[config.mk]
export PLATFORM = asap7
export DESIGN_NAME = div_sequencer
export DESIGN_NICKNAME = d
export VERILOG_FILES = /design/src/rtl/div_sequencer.sv
export SDC_FILE = /design/constraint.sdc
export NUM_CORES = 1
export LEC_CHECK = 0
export ABC_AREA = 1
export BUFFER_PORTS_ARGS = -buffer_cell BUFx3_ASAP7_75t_R
export CORE_ASPECT_RATIO = 1.4
export CORE_MARGIN = 1.2
export CORE_UTILIZATION = 48
export CORNER = TC
export CTS_CLUSTER_SIZE = 14
export DETAILED_ROUTE_END_ITERATION = 8
export HOLD_SLACK_MARGIN = 5.0
export PLACE_DENSITY = 0.67
export SETUP_SLACK_MARGIN = 15.0
export SLEW_MARGIN = 30
export SYNTH_ARGS = -nofsm -noshare
export SYNTH_HDL_FRONTEND = slang
export SYNTH_SLANG_ARGS = --single-unit
[constraint.sdc]
# times in ps, capacitances in fF
create_clock -name CLK -period 650 [get_ports CLK]
set_clock_uncertainty 5 [all_clocks]
set_input_delay 130 -clock CLK [delete_from_list [all_inputs] [get_ports CLK]]
set_output_delay 130 -clock CLK [all_outputs]
set_load 5 [all_outputs]
[src/rtl/div_sequencer.sv]
`default_nettype none
// ============================================================================
// Module      : div_sequencer
// Description : Iterative restoring divider for RV32M DIV/DIVU/REM/REMU.
//               Sits beside the EX-stage ALU, takes one operation per
//               accepted START and stalls the pipeline through BUSY while
//               the WIDTH-step sequence runs. A divisor of zero and signed
//               overflow return their architectural results directly, one
//               cycle after START.
// Ports       : CLK     - clock, rising edge
//               RESET   - asynchronous reset, active low
//               START   - launch request, honoured only while ACCEPT=1
//               OP      - 00 DIV, 01 DIVU, 10 REM, 11 REMU
//               DATA1   - dividend (rs1)
//               DATA2   - divisor (rs2)
//               FLUSH   - synchronous abort back to idle
//               ACCEPT  - ready for a new operation (IDLE or DONE)
//               BUSY    - sequence in progress (CALC or FIXUP)
//               DONE    - one-cycle pulse, RESULT valid
//               RESULT  - quotient or remainder, held until next launch
// Revision    : 1.0 - initial release
// ============================================================================
module div_sequencer #(
    parameter int WIDTH = 32,
    parameter int CNT_W = 6
) (
    input  logic             CLK,
    input  logic             RESET,
    input  logic             START,
    input  logic [1:0]       OP,
    input  logic [WIDTH-1:0] DATA1,
    input  logic [WIDTH-1:0] DATA2,
    input  logic             FLUSH,
    output logic             ACCEPT,
    output logic             BUSY,
    output logic             DONE,
    output logic [WIDTH-1:0] RESULT
);

    localparam logic [WIDTH-1:0] MIN_NEG = {1'b1, {(WIDTH-1){1'b0}}};

    typedef enum logic [1:0] {
        S_IDLE  = 2'd0,
        S_CALC  = 2'd1,
        S_FIXUP = 2'd2,
        S_DONE  = 2'd3
    } state_t;

    state_t state;
    state_t state_nxt;

    // Operation context captured at launch
    logic             rem_sel;     // 1: deliver remainder, 0: quotient
    logic             neg_quot;    // quotient needs sign correction
    logic             neg_rem;     // remainder needs sign correction
    logic [WIDTH-1:0] divisor;
    logic [WIDTH-1:0] quot;        // dividend shifts out, quotient shifts in
    logic [WIDTH:0]   rem;         // partial remainder, one guard bit
    logic [CNT_W-1:0] cnt;

    // Launch-time decode of the incoming operands
    logic             op_signed;
    logic             d1_neg;
    logic             d2_neg;
    logic [WIDTH-1:0] abs1;
    logic [WIDTH-1:0] abs2;
    logic             div_zero;
    logic             overflow;
    logic             launch;
    logic             last_step;

    assign op_signed = ~OP[0];
    assign d1_neg    = op_signed & DATA1[WIDTH-1];
    assign d2_neg    = op_signed & DATA2[WIDTH-1];
    assign abs1      = d1_neg ? (~DATA1 + 1'b1) : DATA1;
    assign abs2      = d2_neg ? (~DATA2 + 1'b1) : DATA2;
    assign div_zero  = (DATA2 == '0);
    assign overflow  = op_signed && (DATA1 == MIN_NEG) && (DATA2 == '1);
    assign last_step = (cnt == CNT_W'(WIDTH - 1));

    // One restoring step. The guard bit of rem takes part in the trial
    // subtract, so a shifted remainder up to 2*divisor-1 is compared exactly
    // and the borrow lands in the extra top bit of the difference.
    logic [WIDTH+1:0] shifted;
    logic [WIDTH+1:0] trial;
    logic             restore;

    assign shifted = {rem, quot[WIDTH-1]};
    assign trial   = shifted - {2'b00, divisor};
    assign restore = trial[WIDTH+1];

    // Sign correction applied in FIXUP (two's complement, modulo 2^WIDTH)
    logic [WIDTH-1:0] quot_fix;
    logic [WIDTH-1:0] rem_fix;

    assign quot_fix = neg_quot ? (~quot + 1'b1) : quot;
    assign rem_fix  = neg_rem  ? (~rem[WIDTH-1:0] + 1'b1) : rem[WIDTH-1:0];

    // ------------------------------------------------------------------
    // State register
    // ------------------------------------------------------------------
    always_ff @(posedge CLK or negedge RESET) begin
        if (!RESET) begin
            state <= S_IDLE;
        end else begin
            state <= state_nxt;
        end
    end

    // ------------------------------------------------------------------
    // Next-state and status decode
    // ------------------------------------------------------------------
    always_comb begin
        state_nxt = state;
        launch    = 1'b0;
        ACCEPT    = 1'b0;
        BUSY      = 1'b0;
        DONE      = 1'b0;
        case (state)
            S_IDLE, S_DONE: begin
                ACCEPT = 1'b1;
                DONE   = (state == S_DONE);
                if (FLUSH) begin
                    state_nxt = S_IDLE;
                end else if (START) begin
                    launch    = 1'b1;
                    state_nxt = (div_zero || overflow) ? S_DONE : S_CALC;
                end else begin
                    state_nxt = S_IDLE;
                end
            end
            S_CALC: begin
                BUSY = 1'b1;
                if (FLUSH) begin
                    state_nxt = S_IDLE;
                end else if (last_step) begin
                    state_nxt = S_FIXUP;
                end
            end
            S_FIXUP: begin
                BUSY      = 1'b1;
                state_nxt = FLUSH ? S_IDLE : S_DONE;
            end
            default: begin
                state_nxt = S_IDLE;
            end
        endcase
    end

    // ------------------------------------------------------------------
    // Datapath
    // ------------------------------------------------------------------
    always_ff @(posedge CLK or negedge RESET) begin
        if (!RESET) begin
            rem_sel  <= 1'b0;
            neg_quot <= 1'b0;
            neg_rem  <= 1'b0;
            divisor  <= '0;
            quot     <= '0;
            rem      <= '0;
            cnt      <= '0;
            RESULT   <= '0;
        end else if (launch) begin
            rem_sel  <= OP[1];
            neg_quot <= d1_neg ^ d2_neg;
            neg_rem  <= d1_neg;
            divisor  <= abs2;
            quot     <= abs1;
            rem      <= '0;
            cnt      <= '0;
            // Fast paths publish their architectural result immediately
            if (div_zero) begin
                RESULT <= OP[1] ? DATA1 : '1;
            end else if (overflow) begin
                RESULT <= OP[1] ? '0 : MIN_NEG;
            end
        end else if (state == S_CALC && !FLUSH) begin
            rem  <= restore ? shifted[WIDTH:0] : trial[WIDTH:0];
            quot <= {quot[WIDTH-2:0], ~restore};
            cnt  <= cnt + CNT_W'(1);
        end else if (state == S_FIXUP && !FLUSH) begin
            RESULT <= rem_sel ? rem_fix : quot_fix;
        end
    end

endmodule
`default_nettype wire

Yosys cells after proc, flatten, opt, wreduce, memory -nomap -nowiden
Cells that the tools add are included.

storage, ports and cells
  output and inout port bits = 35
  logic and storage cells = 78
  bits of input ports = 70
  bits in registers = 140

operators by class
  eq/ne operators = 9
  add/sub/neg operators = 6
  bitwise gates (word level) = 9
  mux-type cells = 32
  reductions and logical operators = 13

operator list
  operator                                                                count
  32-bit 2-to-1 mux                                                       14
  32-bit by 1-bit adder with 32-bit output (second input constant)        4
  32-bit NOT                                                              4
  33-bit 2-to-1 mux                                                       3
  32-bit equality test (second input constant)                            2
  34-bit by 32-bit subtractor with 34-bit output                          1
  32-bit logical NOT                                                      1
  2-bit 2-to-1 mux                                                        6
  6-bit 2-to-1 mux                                                        2
  6-bit by 1-bit adder with 6-bit output (second input constant)          1
  6-bit by 5-bit equality test with 1-bit output (second input constant)  1
  1-bit 2-to-1 mux                                                        6
  3-bit inequality test (second input constant)                           2
  2-bit one-hot mux with 3 select lines                                   1
  2-bit equality test (second input constant)                             2
  1-bit logical AND                                                       4
  2-bit nonzero test                                                      2
  2-bit OR reduction                                                      2
  3-bit AND reduction                                                     1
  1-bit bitwise AND                                                       2
  2-bit by 1-bit equality test with 1-bit output (second input constant)  1
  2-bit logical NOT                                                       1
  2-bit inequality test (second input constant)                           1
  1-bit NOT                                                               2
  other kinds (3)                                                         3

Logic depth before layout (Yosys ltp)
Gate-level depths: netlist of run 1.

  word-level depth = 8
  gate-level depth with buffers = 16
  mapped depth without buffers = 15

Worst setup path after synthesis of run 1
No wires, ideal clock.

  path kind = input -> register
  start point = in DATA2[2]
  end point = reg RESULT[14]
  arrival time = 417.2 ps
  path slack = 203.9 ps
  stages on the path = 12
  data required time = 621.2 ps
  cells stage by stage = OR3x1 -> NOR2x1 -> AND4x1 -> BUFx3 -> NAND3x2 -> NOR2x2 -> NAND2x2 -> OAI21x1 -> NOR2x2 -> BUFx6f -> BUFx6f -> OAI21x1

on the way
  longest elaborated chain between the ends = 4

ends and longest elaborated chain
  element                                 line  source
  from (decl)                             32    input logic [WIDTH-1:0] DATA2,
  32-bit equality test                    78    assign overflow = op_signed && (DATA1 == MIN_NEG) && (DATA2 == '1);
  1-bit logical AND                       78
  3-bit inequality test (no source line)  -
  3-bit AND reduction (no source line)    -
  to (signal assigned)                    173   RESULT <= OP[1] ? DATA1 : '1;
  to (signal assigned)                    175   RESULT <= OP[1] ? '0 : MIN_NEG;
  to (signal assigned)                    182   RESULT <= rem_sel ? rem_fix : quot_fix;
  to (decl)                               37    output logic [WIDTH-1:0] RESULT

Several ways; a longest one is shown, not always the timed one.
A chain may end at the register's enable or synchronous reset.

Worst setup path after layout of run 1
  start point = reg quot[31]
  end point = reg rem[6]

on the way
  longest elaborated chain between the ends = 4

ends and longest elaborated chain
  element                                         line  source
  from (decl)                                     57    logic [WIDTH-1:0] quot;
  from (signal assigned)                          168   quot <= abs1;
  from (signal assigned)                          179   quot <= {quot[WIDTH-2:0], ~restore};
  34-bit by 32-bit subtractor with 34-bit output  89    assign trial = shifted - {2'b00, divisor};
  33-bit 2-to-1 mux                               178   rem <= restore ? shifted[WIDTH:0] : trial[WIDTH:0];
  33-bit 2-to-1 mux                               177   end else if (state == S_CALC && !FLUSH) begin
  33-bit 2-to-1 mux                               163   end else if (launch) begin
  to (signal assigned)                            178
  to (decl)                                       58    logic [WIDTH:0] rem;

No other way between the ends. The select of a mux whose other input is x is not followed.

==> metrics.cfg, run 1 <==
[logic_synthesis]
synth_commonest_cells = INVx1, OAI21x1, NOR2x1, NAND2x1, DFFASRHQNx1
synthCells = 1833
synth_cell_type_count = 38
synth_compound_area_share_pct = 29.3
synth_seq_area_share_pct = 24.6
ys_seq_elements = 140
synthArstFlopShare_pct = 100
synth.most_common_cell = INVx1
syn_area_um2 = 215
yosys.area_share.simple_pct = 28.0
synth_comb_area_leader = compound AO/OA/AOI/OAI gates
synth-xor-area-share_pct = 9.24
yosys.area.top_type_share_pct = 24.6
synthTopCellsByArea = DFFASRHQNx1, OAI21x1, NOR2x1, NAND2x1, XOR2x2
yosys_warnings = 1
synth_fa_ha_area_share_pct = 0.0948
avgSynthCellArea_um2 = 0.117
synth_ff_type = DFFASRHQNx1
post-synth-top-area-cell = DFFASRHQNx1

[route]
drc = 0
drtIter0Drc = 262
wl_per_cell_um = 2.17
vias = 15900
route.m3.wl_um = 2650
wl_m2_um = 1730
firstDrtPassIters = 4
routed_via_density = 7.10
drt-total-wl_um = 4850
ant_nets = 0
routed-wl-m4_um = 377

[cts]
clock-sinks = 140
holdBufCountCts = 0
htree_levels = 4
cts_made_buffers = 17
cts_resized = 0
clk_latency_ps = 81
path_clk_slew_ps = 13
cts_tree = done
root_buffer = BUFx8
cts_setup_buffers = 0
clock_path_buffers = 2

[floorplan]
ios = 105
fp.dieW_um = 20.3
chipHeight_um = 27.5
initial_utilization_pct = 48.6
fp.dieArea_um2 = 557
core_um2 = 443
rows = 92

[sta]
drv_slew = 0
hold_violations = 0
fin_crit_sh_pct = 81.2
max_freq_mhz = 1900
tightest_slew_ps = 211
fin_setup_tns_ps = 0
rsz0062_at_grt = false
min_period_ps = 528
setup_viol = 0
slew_headroom_pct = 34.0

[global_routing]
grt_pass1_vias = 14800
grt_max_degree = 94
overflow = 0
grt_pass1_wl_um = 7660
track_usage_pct = 10.7

[place]
gp_congestion = 0.616
place_inst = 2198
place_hpwl_um = 3910
port_buffers = 104

[power_and_ir_drop]
clock_power_share_pct = 10.6
power.internal_uw = 1510
p_per_area_mw_per_mm2 = 13100
swShare_pct = 51.7
combPwrFrac_pct = 72.3
vdd_drop_max_uv = 4830
pwr-share-seq_pct = 17.0
p_switching_uw = 1620
leakagePower_uw = 0.182

[layout]
drive_above_1_share_pct = 20.3
fillerInstances = 2489
syn_to_final_growth_pct = 11.1
layout.cells.non_filler = 2233
fin_nets = 2108
final_util_pct = 54.1
antenna_cells = 0

[setup_path]
timing.rr.end = rem[6]$_DFFE_PN0P_
critical_path.max_fanout = 32
worstSetupStartpointType = register
path_cells = INVx1 -> NOR2x1 -> FAx1 -> INVx1 -> NOR2x1 -> OAI21x1 -> OAI21x1 -> AOI21x1 -> OAI21x1 -> NOR3x1 -> NOR2x2 -> NOR2x1 -> OAI21x1
reg2reg_depth = 13
slowest_delay_ps = 85
cp.arrival_ps = 579
crit_top_cell = OAI21x1
cp_slowest_cell = NOR2x2
r2r_start = quot[31]$_DFFE_PN0P_
rrSetupSlack_ps = 122
cp.required_ps = 702
worst-setup-path-type = reg2reg
end_kind = register

[flow_run]
maxCapViolCount = 0

[min_path]
hold_path.class = in2async

[run_status]
status = completed

power by group through the flow:
stage	sequential, uW	combinational [uW]	clock, uW
after CTS	534	2260	337
after global routing	544	2370	346
after detailed placement	538	2260	0
after global placement	536	2240	0
final	534	2270	334
after floorplan	492	2060	0
per-layer routing:
metal / track usage (%) / share of wire, %
M4: 1.94 / 7.8
M2: 23.3 / 36
M6: 0 / 0
M7: 0 / 0
M3: 24.0 / 55
M5: 2.34 / 2.0
per-stage QoR:
stage / cell area [um^2] / total power, uW / setup WS (ps) / hold slack [ps]
after floorplan: 221 / 2550 / 204 / 61.9
after global placement: 231 / 2770 / 117 / 64.3
after detailed placement: 231 / 2790 / 108 / 65.0
after CTS: 238 / 3130 / 130 / 57.9
after global routing: 239 / 3260 / 108 / 52.8
final: 239 / 3130 / 122 / 53.0
worst max-delay path by stage:
stage,cells after the start,start,end
global route,13,quot[31]$_DFFE_PN0P_,rem[6]$_DFFE_PN0P_
global placement,12,DATA1[1],RESULT[28]$_DFFE_PN0P_
finish,13,quot[31]$_DFFE_PN0P_,rem[6]$_DFFE_PN0P_
floorplan,12,DATA2[2],RESULT[14]$_DFFE_PN0P_
CTS,13,quot[31]$_DFFE_PN0P_,rem[31]$_DFFE_PN0P_
detailed placement,12,DATA1[1],RESULT[28]$_DFFE_PN0P_
sequential cells by signal, indices dropped and copies added (netlist names):
| name | cells |
|---|---|
| RESULT | 32 |
| cnt | 6 |
| divisor | 32 |
| neg_quot | 1 |
| neg_rem | 1 |
| quot | 32 |
| rem | 33 |
| rem_sel | 1 |
| state | 2 |
cells by family after synthesis:
kind of cell    Yosys count
buf+inv                 356
flops                   140
other cells               1
xor+xnor                124
compound gates          569
simple gates            642
fa+ha+maj                 1
worst max-delay path: cells and delay by family (launching register included):
family                   cells  cell delay [ps]
adder cells (fa/ha/maj)      1               40
AND/OR/NAND/NOR              5              187
AO/OA/AOI/OAI                5              121
flip-flops                   1               75
buffers and inverters        2               58
layout make-up:
cell class	instances	area (um^2)	area share, %
Timing Repair Buffer	127	12.1	5.04
Multi-Input combinational cell	1336	143	59.9
Clock inverter	8	0.656	0.274
Inverter	275	12.1	5.08
Tap cell	184	5.37	2.24
Tie cell	140	6.12	2.56
Clock buffer	23	6.44	2.69
Sequential cell	140	53.1	22.2
layout by cell type, fill, tap and decap left out, types with 7 or more instances in the layout:
cell and count:
AND2x2 61, OR3x1 23, OAI21x1 228, XNOR2x2 30, DFFASRHQNx1 140, INVx1 268
XOR2x2 94, OA21x2 49, BUFx3 115, AND3x1 56, AO22x1 21, BUFx16f 16
AO21x1 123, BUFx6f 8, NAND2x1 202, OR4x1 7, AOI22x1 14, NAND3x1 24
AND4x1 16, TIEHIx1 140, AOI21x1 127, NOR3x1 17, NOR2x1 218
Note: power is estimated with default switching activity, not from simulation.
==> run 2: changes to the inputs <==
- clock period: 650 -> 550 ps (I/O delays scaled with it)
==> metrics.cfg, run 2 (synthesis gave the netlist of run 1 again) <==
[run_status]
status = completed

[setup_path]
critical_path.max_fanout = 19  ; -41%
cp.arrival_ps = 543  ; -36 ps
worstSetupStartpointType = register
worst-setup-path-type = reg2reg
end_kind = register
cp.required_ps = 603  ; -99 ps

[sta]
slew_headroom_pct = 34.1  ; +0.10 points
tightest_slew_ps = 211  ; -0.320 ps
drv_slew = 0  ; unchanged
setup_viol = 0  ; unchanged
max_freq_mhz = 2040  ; +7.7%
hold_violations = 0  ; unchanged
fin_crit_sh_pct = 89.1  ; +7.9 points
fin_setup_tns_ps = 0  ; unchanged
rsz0062_at_grt = false
min_period_ps = 490  ; -37.6 ps

[layout]
final_util_pct = 54.1  ; unchanged
layout_common_cells = INVx1, OAI21x1, NOR2x1
syn_to_final_growth_pct = 11.1  ; unchanged
top_register = rem
drive_above_1_share_pct = 20.3  ; +0.078 points
largest_reg_flops = 33  ; unchanged
antenna_cells = 0  ; unchanged
mostFrequentLayoutCell = INVx1
fin_nets = 2110  ; +0.095%

[power_and_ir_drop]
p_per_area_mw_per_mm2 = 15600  ; +19%
leakagePower_uw = 0.181  ; -0.20%
vdd_drop_max_uv = 5340  ; +11%

[cts]
path_clk_slew_ps = 13  ; about the same
cts_tree = done
clock_path_buffers = 2  ; unchanged
clk_latency_ps = 81  ; about the same
holdBufCountCts = 0  ; unchanged
clock-sinks = 140  ; unchanged
cts_resized = 0  ; unchanged
htree_levels = 4  ; unchanged
root_buffer = BUFx8
cts_setup_buffers = 0  ; unchanged
cts_made_buffers = 17  ; unchanged

[route]
wl_per_cell_um = 2.18  ; +0.30%
routed_via_density = 7.03  ; -1.0%
ant_nets = 0  ; unchanged
drt-total-wl_um = 4870  ; +0.39%
firstDrtPassIters = 4  ; unchanged
drc = 0  ; unchanged
drtIter0Drc = 164  ; -37%
vias = 15700  ; -0.95%

[floorplan]
rows = 92  ; unchanged
initial_utilization_pct = 48.6  ; unchanged
ios = 105  ; unchanged
core_um2 = 443  ; unchanged
fp.dieArea_um2 = 557  ; unchanged
chipHeight_um = 27.5  ; unchanged
fp.dieW_um = 20.3  ; unchanged

[min_path]
hold_path.class = in2reg

[place]
gp_congestion = 0.593  ; -3.7%
place_hpwl_um = 3960  ; +1.4%
port_buffers = 104  ; unchanged

[global_routing]
track_usage_pct = 10.6  ; -0.090 points
grt_max_degree = 73  ; -22%
overflow = 0  ; unchanged
grt_pass1_wl_um = 7580  ; -1.1%
grt_pass1_vias = 14800  ; -0.38%

[flow_run]
maxCapViolCount = 0  ; unchanged

==> run 2: path summary, 6_finish.rpt <==
path | from | end | slack (ps) | depth (start not counted)
setup / recovery | quot[31]$_DFFE_PN0P_ | rem[6]$_DFFE_PN0P_ | 60 | 14
hold / removal | DATA1[26] | quot[26]$_DFFE_PN0P_ | 50 | 3
setup reg to reg | quot[31]$_DFFE_PN0P_ | rem[6]$_DFFE_PN0P_ | 60 | 14
hold reg to reg | cnt[3]$_DFFE_PN0P_ | cnt[3]$_DFFE_PN0P_ | 65 | 2
max in group asynchronous | RESET | rem[18]$_DFFE_PN0P_ | 359 | 2
min in group asynchronous | RESET | RESULT[6]$_DFFE_PN0P_ | 54 | 1
==> run 2: layer usage <==
metal  track usage, %  up-vias  wire length (um)
M1                  -     6211                 -
M7                  0        -                 0
M5               2.01        0                86
M2               23.2     8754              1800
M6                  0        0                 0
M3               24.1      691              2640
M4               1.69       55               338
==> run 2: critical path, cell delays in order (launching register included) <==
cell and delay [ps]:
DFFASRHQNx1 73, INVx1 32, NOR2x1 26, FAx1 38
INVx1 25, NOR2x1 16, OAI21x1 17, OAI21x1 28
AOI21x1 23, OAI21x1 28, NOR3x1 24, NOR2x2 43
BUFx6f 41, NOR2x1 21, OAI21x1 16
==> run 2: report_power, final <==
group / switching [uW] / internal [uW]
sequential: 164 / 463
clock: 144 / 266
combinational: 1610 / 1080
total: 1920 / 1810
==> run 2: area by class of cell <==
| class | instances | area (um^2) |
|---|---|---|
| clock buffers | 25 | 6.85 |
| flip-flops and latches | 140 | 53.1 |
| well taps | 184 | 5.37 |
| inverters | 275 | 12.1 |
| clock inverters | 6 | 0.539 |
| multi-input cells | 1336 | 143 |
| fillers | 2467 | 203 |
| repair buffers | 129 | 11.8 |
| tie cells | 140 | 6.12 |
==> run 2: stage by stage <==
stage / cell area (um^2) / power, uW / hold WS, ps / std cells / worst slack, ps
detailed placement: 232 / 3310 / 64.7 / 2204 / 52.4
CTS: 239 / 3730 / 46.0 / 2235 / 63.1
finish: 239 / 3730 / 49.7 / 2235 / 60.0
floorplan: 221 / 3020 / 61.9 / 1972 / 124
global placement: 232 / 3290 / 64.4 / 2204 / 62.2
global route: 239 / 3870 / 46.3 / 2235 / 40.5
==> run 3: changes to the inputs <==
--- a/config.mk
+++ b/config.mk
@@ -9,5 +9,6 @@
 export BUFFER_PORTS_ARGS = -buffer_cell BUFx3_ASAP7_75t_R
+export CAP_MARGIN = 20
 export CORE_ASPECT_RATIO = 1.4
 export CORE_MARGIN = 1.2
-export CORE_UTILIZATION = 48
+export CORE_UTILIZATION = 63
 export CORNER = TC
@@ -16,3 +17,3 @@
 export HOLD_SLACK_MARGIN = 5.0
-export PLACE_DENSITY = 0.67
+export PLACE_DENSITY = 0.84
 export SETUP_SLACK_MARGIN = 15.0
--- a/constraint.sdc
+++ b/constraint.sdc
@@ -5,2 +5,2 @@
 set_output_delay 110 -clock CLK [all_outputs]
-set_load 5 [all_outputs]
+set_load 10 [all_outputs]
==> metrics.cfg, run 3 (synthesis gave the netlist of run 1 again) <==
[setup_path]
cp.arrival_ps = 550  ; +7 ps
cp_slowest_cell = DFFASRHQNx1
timing.rr.end = rem[7]$_DFFE_PN0P_
critPathBufInv = 3  ; unchanged
reg2reg_depth = 14  ; unchanged
path_cells = INVx1 -> NOR2x1 -> FAx1 -> INVx1 -> NOR2x1 -> OAI21x1 -> OAI21x1 -> AOI21x1 -> OAI21x1 -> NOR3x1 -> NOR2x2 -> BUFx6f -> NOR2x1 -> OAI21x1
end_kind = register
path_delay_family = simple AND/OR/NAND/NOR gates
rrSetupSlack_ps = 52  ; -8 ps
cp.required_ps = 602  ; about the same
crit_top_cell = OAI21x1
r2r_start = quot[31]$_DFFE_PN0P_
critical_path.max_fanout = 19  ; unchanged
slowest_delay_ps = 74  ; about the same
worstSetupStartpointType = register
worst-setup-path-type = reg2reg

[layout]
fin_nets = 2111  ; +0.047%
top_register = rem
final_util_pct = 71.0  ; +17 points
layout_common_cells = INVx1, OAI21x1, NOR2x1
antenna_cells = 0  ; unchanged
syn_to_final_growth_pct = 10.8
fillerInstances = 1750  ; -29%
largest_reg_flops = 33  ; unchanged
drive_above_1_share_pct = 20.4  ; +0.039 points
fin_area_um2 = 239  ; -0.27%
mostFrequentLayoutCell = INVx1

[global_routing]
grt_pass1_vias = 15300  ; +3.3%
grt_pass1_wl_um = 7440  ; -1.9%
grt_max_degree = 84  ; +15%
overflow = 0  ; unchanged
track_usage_pct = 13.1  ; +2.5 points

[run_status]
status = completed

[place]
gp_congestion = 0.608  ; +2.5%
place_hpwl_um = 3820  ; -3.7%
dp_slack_ps = 64.5  ; +12.1 ps
place_area_um2 = 232  ; -0.16%
port_buffers = 104  ; unchanged

[sta]
max_freq_mhz = 2010  ; -1.6%
fin_crit_sh_pct = 90.6  ; +1.5 points
worst_slack_ps = 52.0  ; -8.03 ps
tightest_slew_ps = 211  ; -0.169 ps
drv_slew = 0  ; unchanged
slew_headroom_pct = 34.2  ; +0.053 points
fin_setup_tns_ps = 0  ; unchanged
hold_violations = 0  ; unchanged
setup_viol = 0  ; unchanged
min_period_ps = 498  ; +8.03 ps
rsz0062_at_grt = false

[cts]
cts_tree = done
cts_made_buffers = 17  ; unchanged
htree_levels = 4  ; unchanged
path_clk_slew_ps = 12  ; about the same
clock_path_buffers = 2  ; unchanged
clock-sinks = 140  ; unchanged
cts_setup_buffers = 0  ; unchanged
clk_latency_ps = 81  ; about the same
cts_resized = 0  ; unchanged
root_buffer = BUFx8
holdBufCountCts = 0  ; unchanged

[power_and_ir_drop]
pwr-share-seq_pct = 16.6  ; -0.2 points
power.internal_uw = 1800  ; -0.37%
swShare_pct = 52.6  ; +1.1 points
p_switching_uw = 1990  ; +4.0%
leakagePower_uw = 0.182  ; +0.25%
p_total_uw = 3800  ; +1.9%
vdd_drop_max_uv = 7220  ; +35%
combPwrFrac_pct = 73.0  ; +0.8 points
p_per_area_mw_per_mm2 = 15900  ; +2.2%
clock_power_share_pct = 10.4  ; -0.6 points

[floorplan]
fp.dieArea_um2 = 437  ; -22%
chipHeight_um = 24.3  ; -12%
fp.dieW_um = 18.0  ; -11%
initial_utilization_pct = 64.1  ; +15 points
rows = 80  ; -13%
core_um2 = 336  ; -24%
ios = 105  ; unchanged

[route]
drt-total-wl_um = 4720  ; -3.1%
wl_m2_um = 1470  ; -19%
routed-wl-m4_um = 455  ; +35%
routed_via_density = 7.21  ; +2.6%
ant_nets = 0  ; unchanged
drtIter0Drc = 280  ; +71%
route.m3.wl_um = 2690  ; +1.9%
vias = 15900  ; +1.5%
firstDrtPassIters = 4  ; unchanged
wl_per_cell_um = 2.14  ; -2.1%
drc = 0  ; unchanged

[flow_run]
maxCapViolCount = 0  ; unchanged

[min_path]
hold_path.class = in2async

==> run 3: cell count changes in the layout (fill, tap and decap cells not counted), sizes merged <==
cell,change
INV,+2
BUF,-1
==> run 3: worst max path at each step <==
stage                     slack (ps)            startpoint  cells past startpoint                endpoint
after floorplan                  124              DATA2[2]                     12  RESULT[14]$_DFFE_PN0P_
after global routing              46  quot[31]$_DFFE_PN0P_                     14      rem[5]$_DFFE_PN0P_
final                             52  quot[31]$_DFFE_PN0P_                     14      rem[7]$_DFFE_PN0P_
after detailed placement          65  quot[31]$_DFFE_PN0P_                     14      rem[5]$_DFFE_PN0P_
after global placement            70              DATA2[0]                     11   RESULT[8]$_DFFE_PN0P_
after CTS                         61  quot[31]$_DFFE_PN0P_                     14      rem[7]$_DFFE_PN0P_
==> run 3: stage by stage <==
stage | std cells | hold slack, ps
after floorplan | 1972 | 61.9
after global placement | 2181 | 64.1
after detailed placement | 2181 | 65.3
after CTS | 2212 | 46.0
after global routing | 2212 | 40.0
final | 2212 | 40.9
==> run 3: per-layer routing <==
layer / vias up / part of all wire [%] / track usage [%]
M2: 8704 / 31 / 26.6
M3: 935 / 57 / 31.3
M5: 0 / 2.2 / 2.81
M6: 0 / 0 / 0
M7: - / 0 / 0
M1: 6213 / - / -
M4: 97 / 9.6 / 2.26
==> run 3: power by group through the flow <==
| stage | clock, uW | sequential [uW] | combinational [uW] |
|---|---|---|---|
| 6_report | 395 | 628 | 2770 |
| 5_1_grt | 406 | 638 | 2880 |
| 4_1_cts | 395 | 626 | 2760 |
| 3_5_place_dp | 0 | 632 | 2750 |
| 3_3_place_gp | 0 | 628 | 2710 |
| 2_1_floorplan | 0 | 582 | 2500 |
==> run 3: final cells by class <==
class	count	area (um^2)	share of cell area [%]
multi-input combinational	1336	143	60.1
sequential	140	53.1	22.2
inverter	275	12.1	5.09
timing repair buffer	130	12.1	5.07
clock buffer	23	6.47	2.71
tie	140	6.12	2.57
tap	160	4.67	1.96
clock inverter	8	0.642	0.269
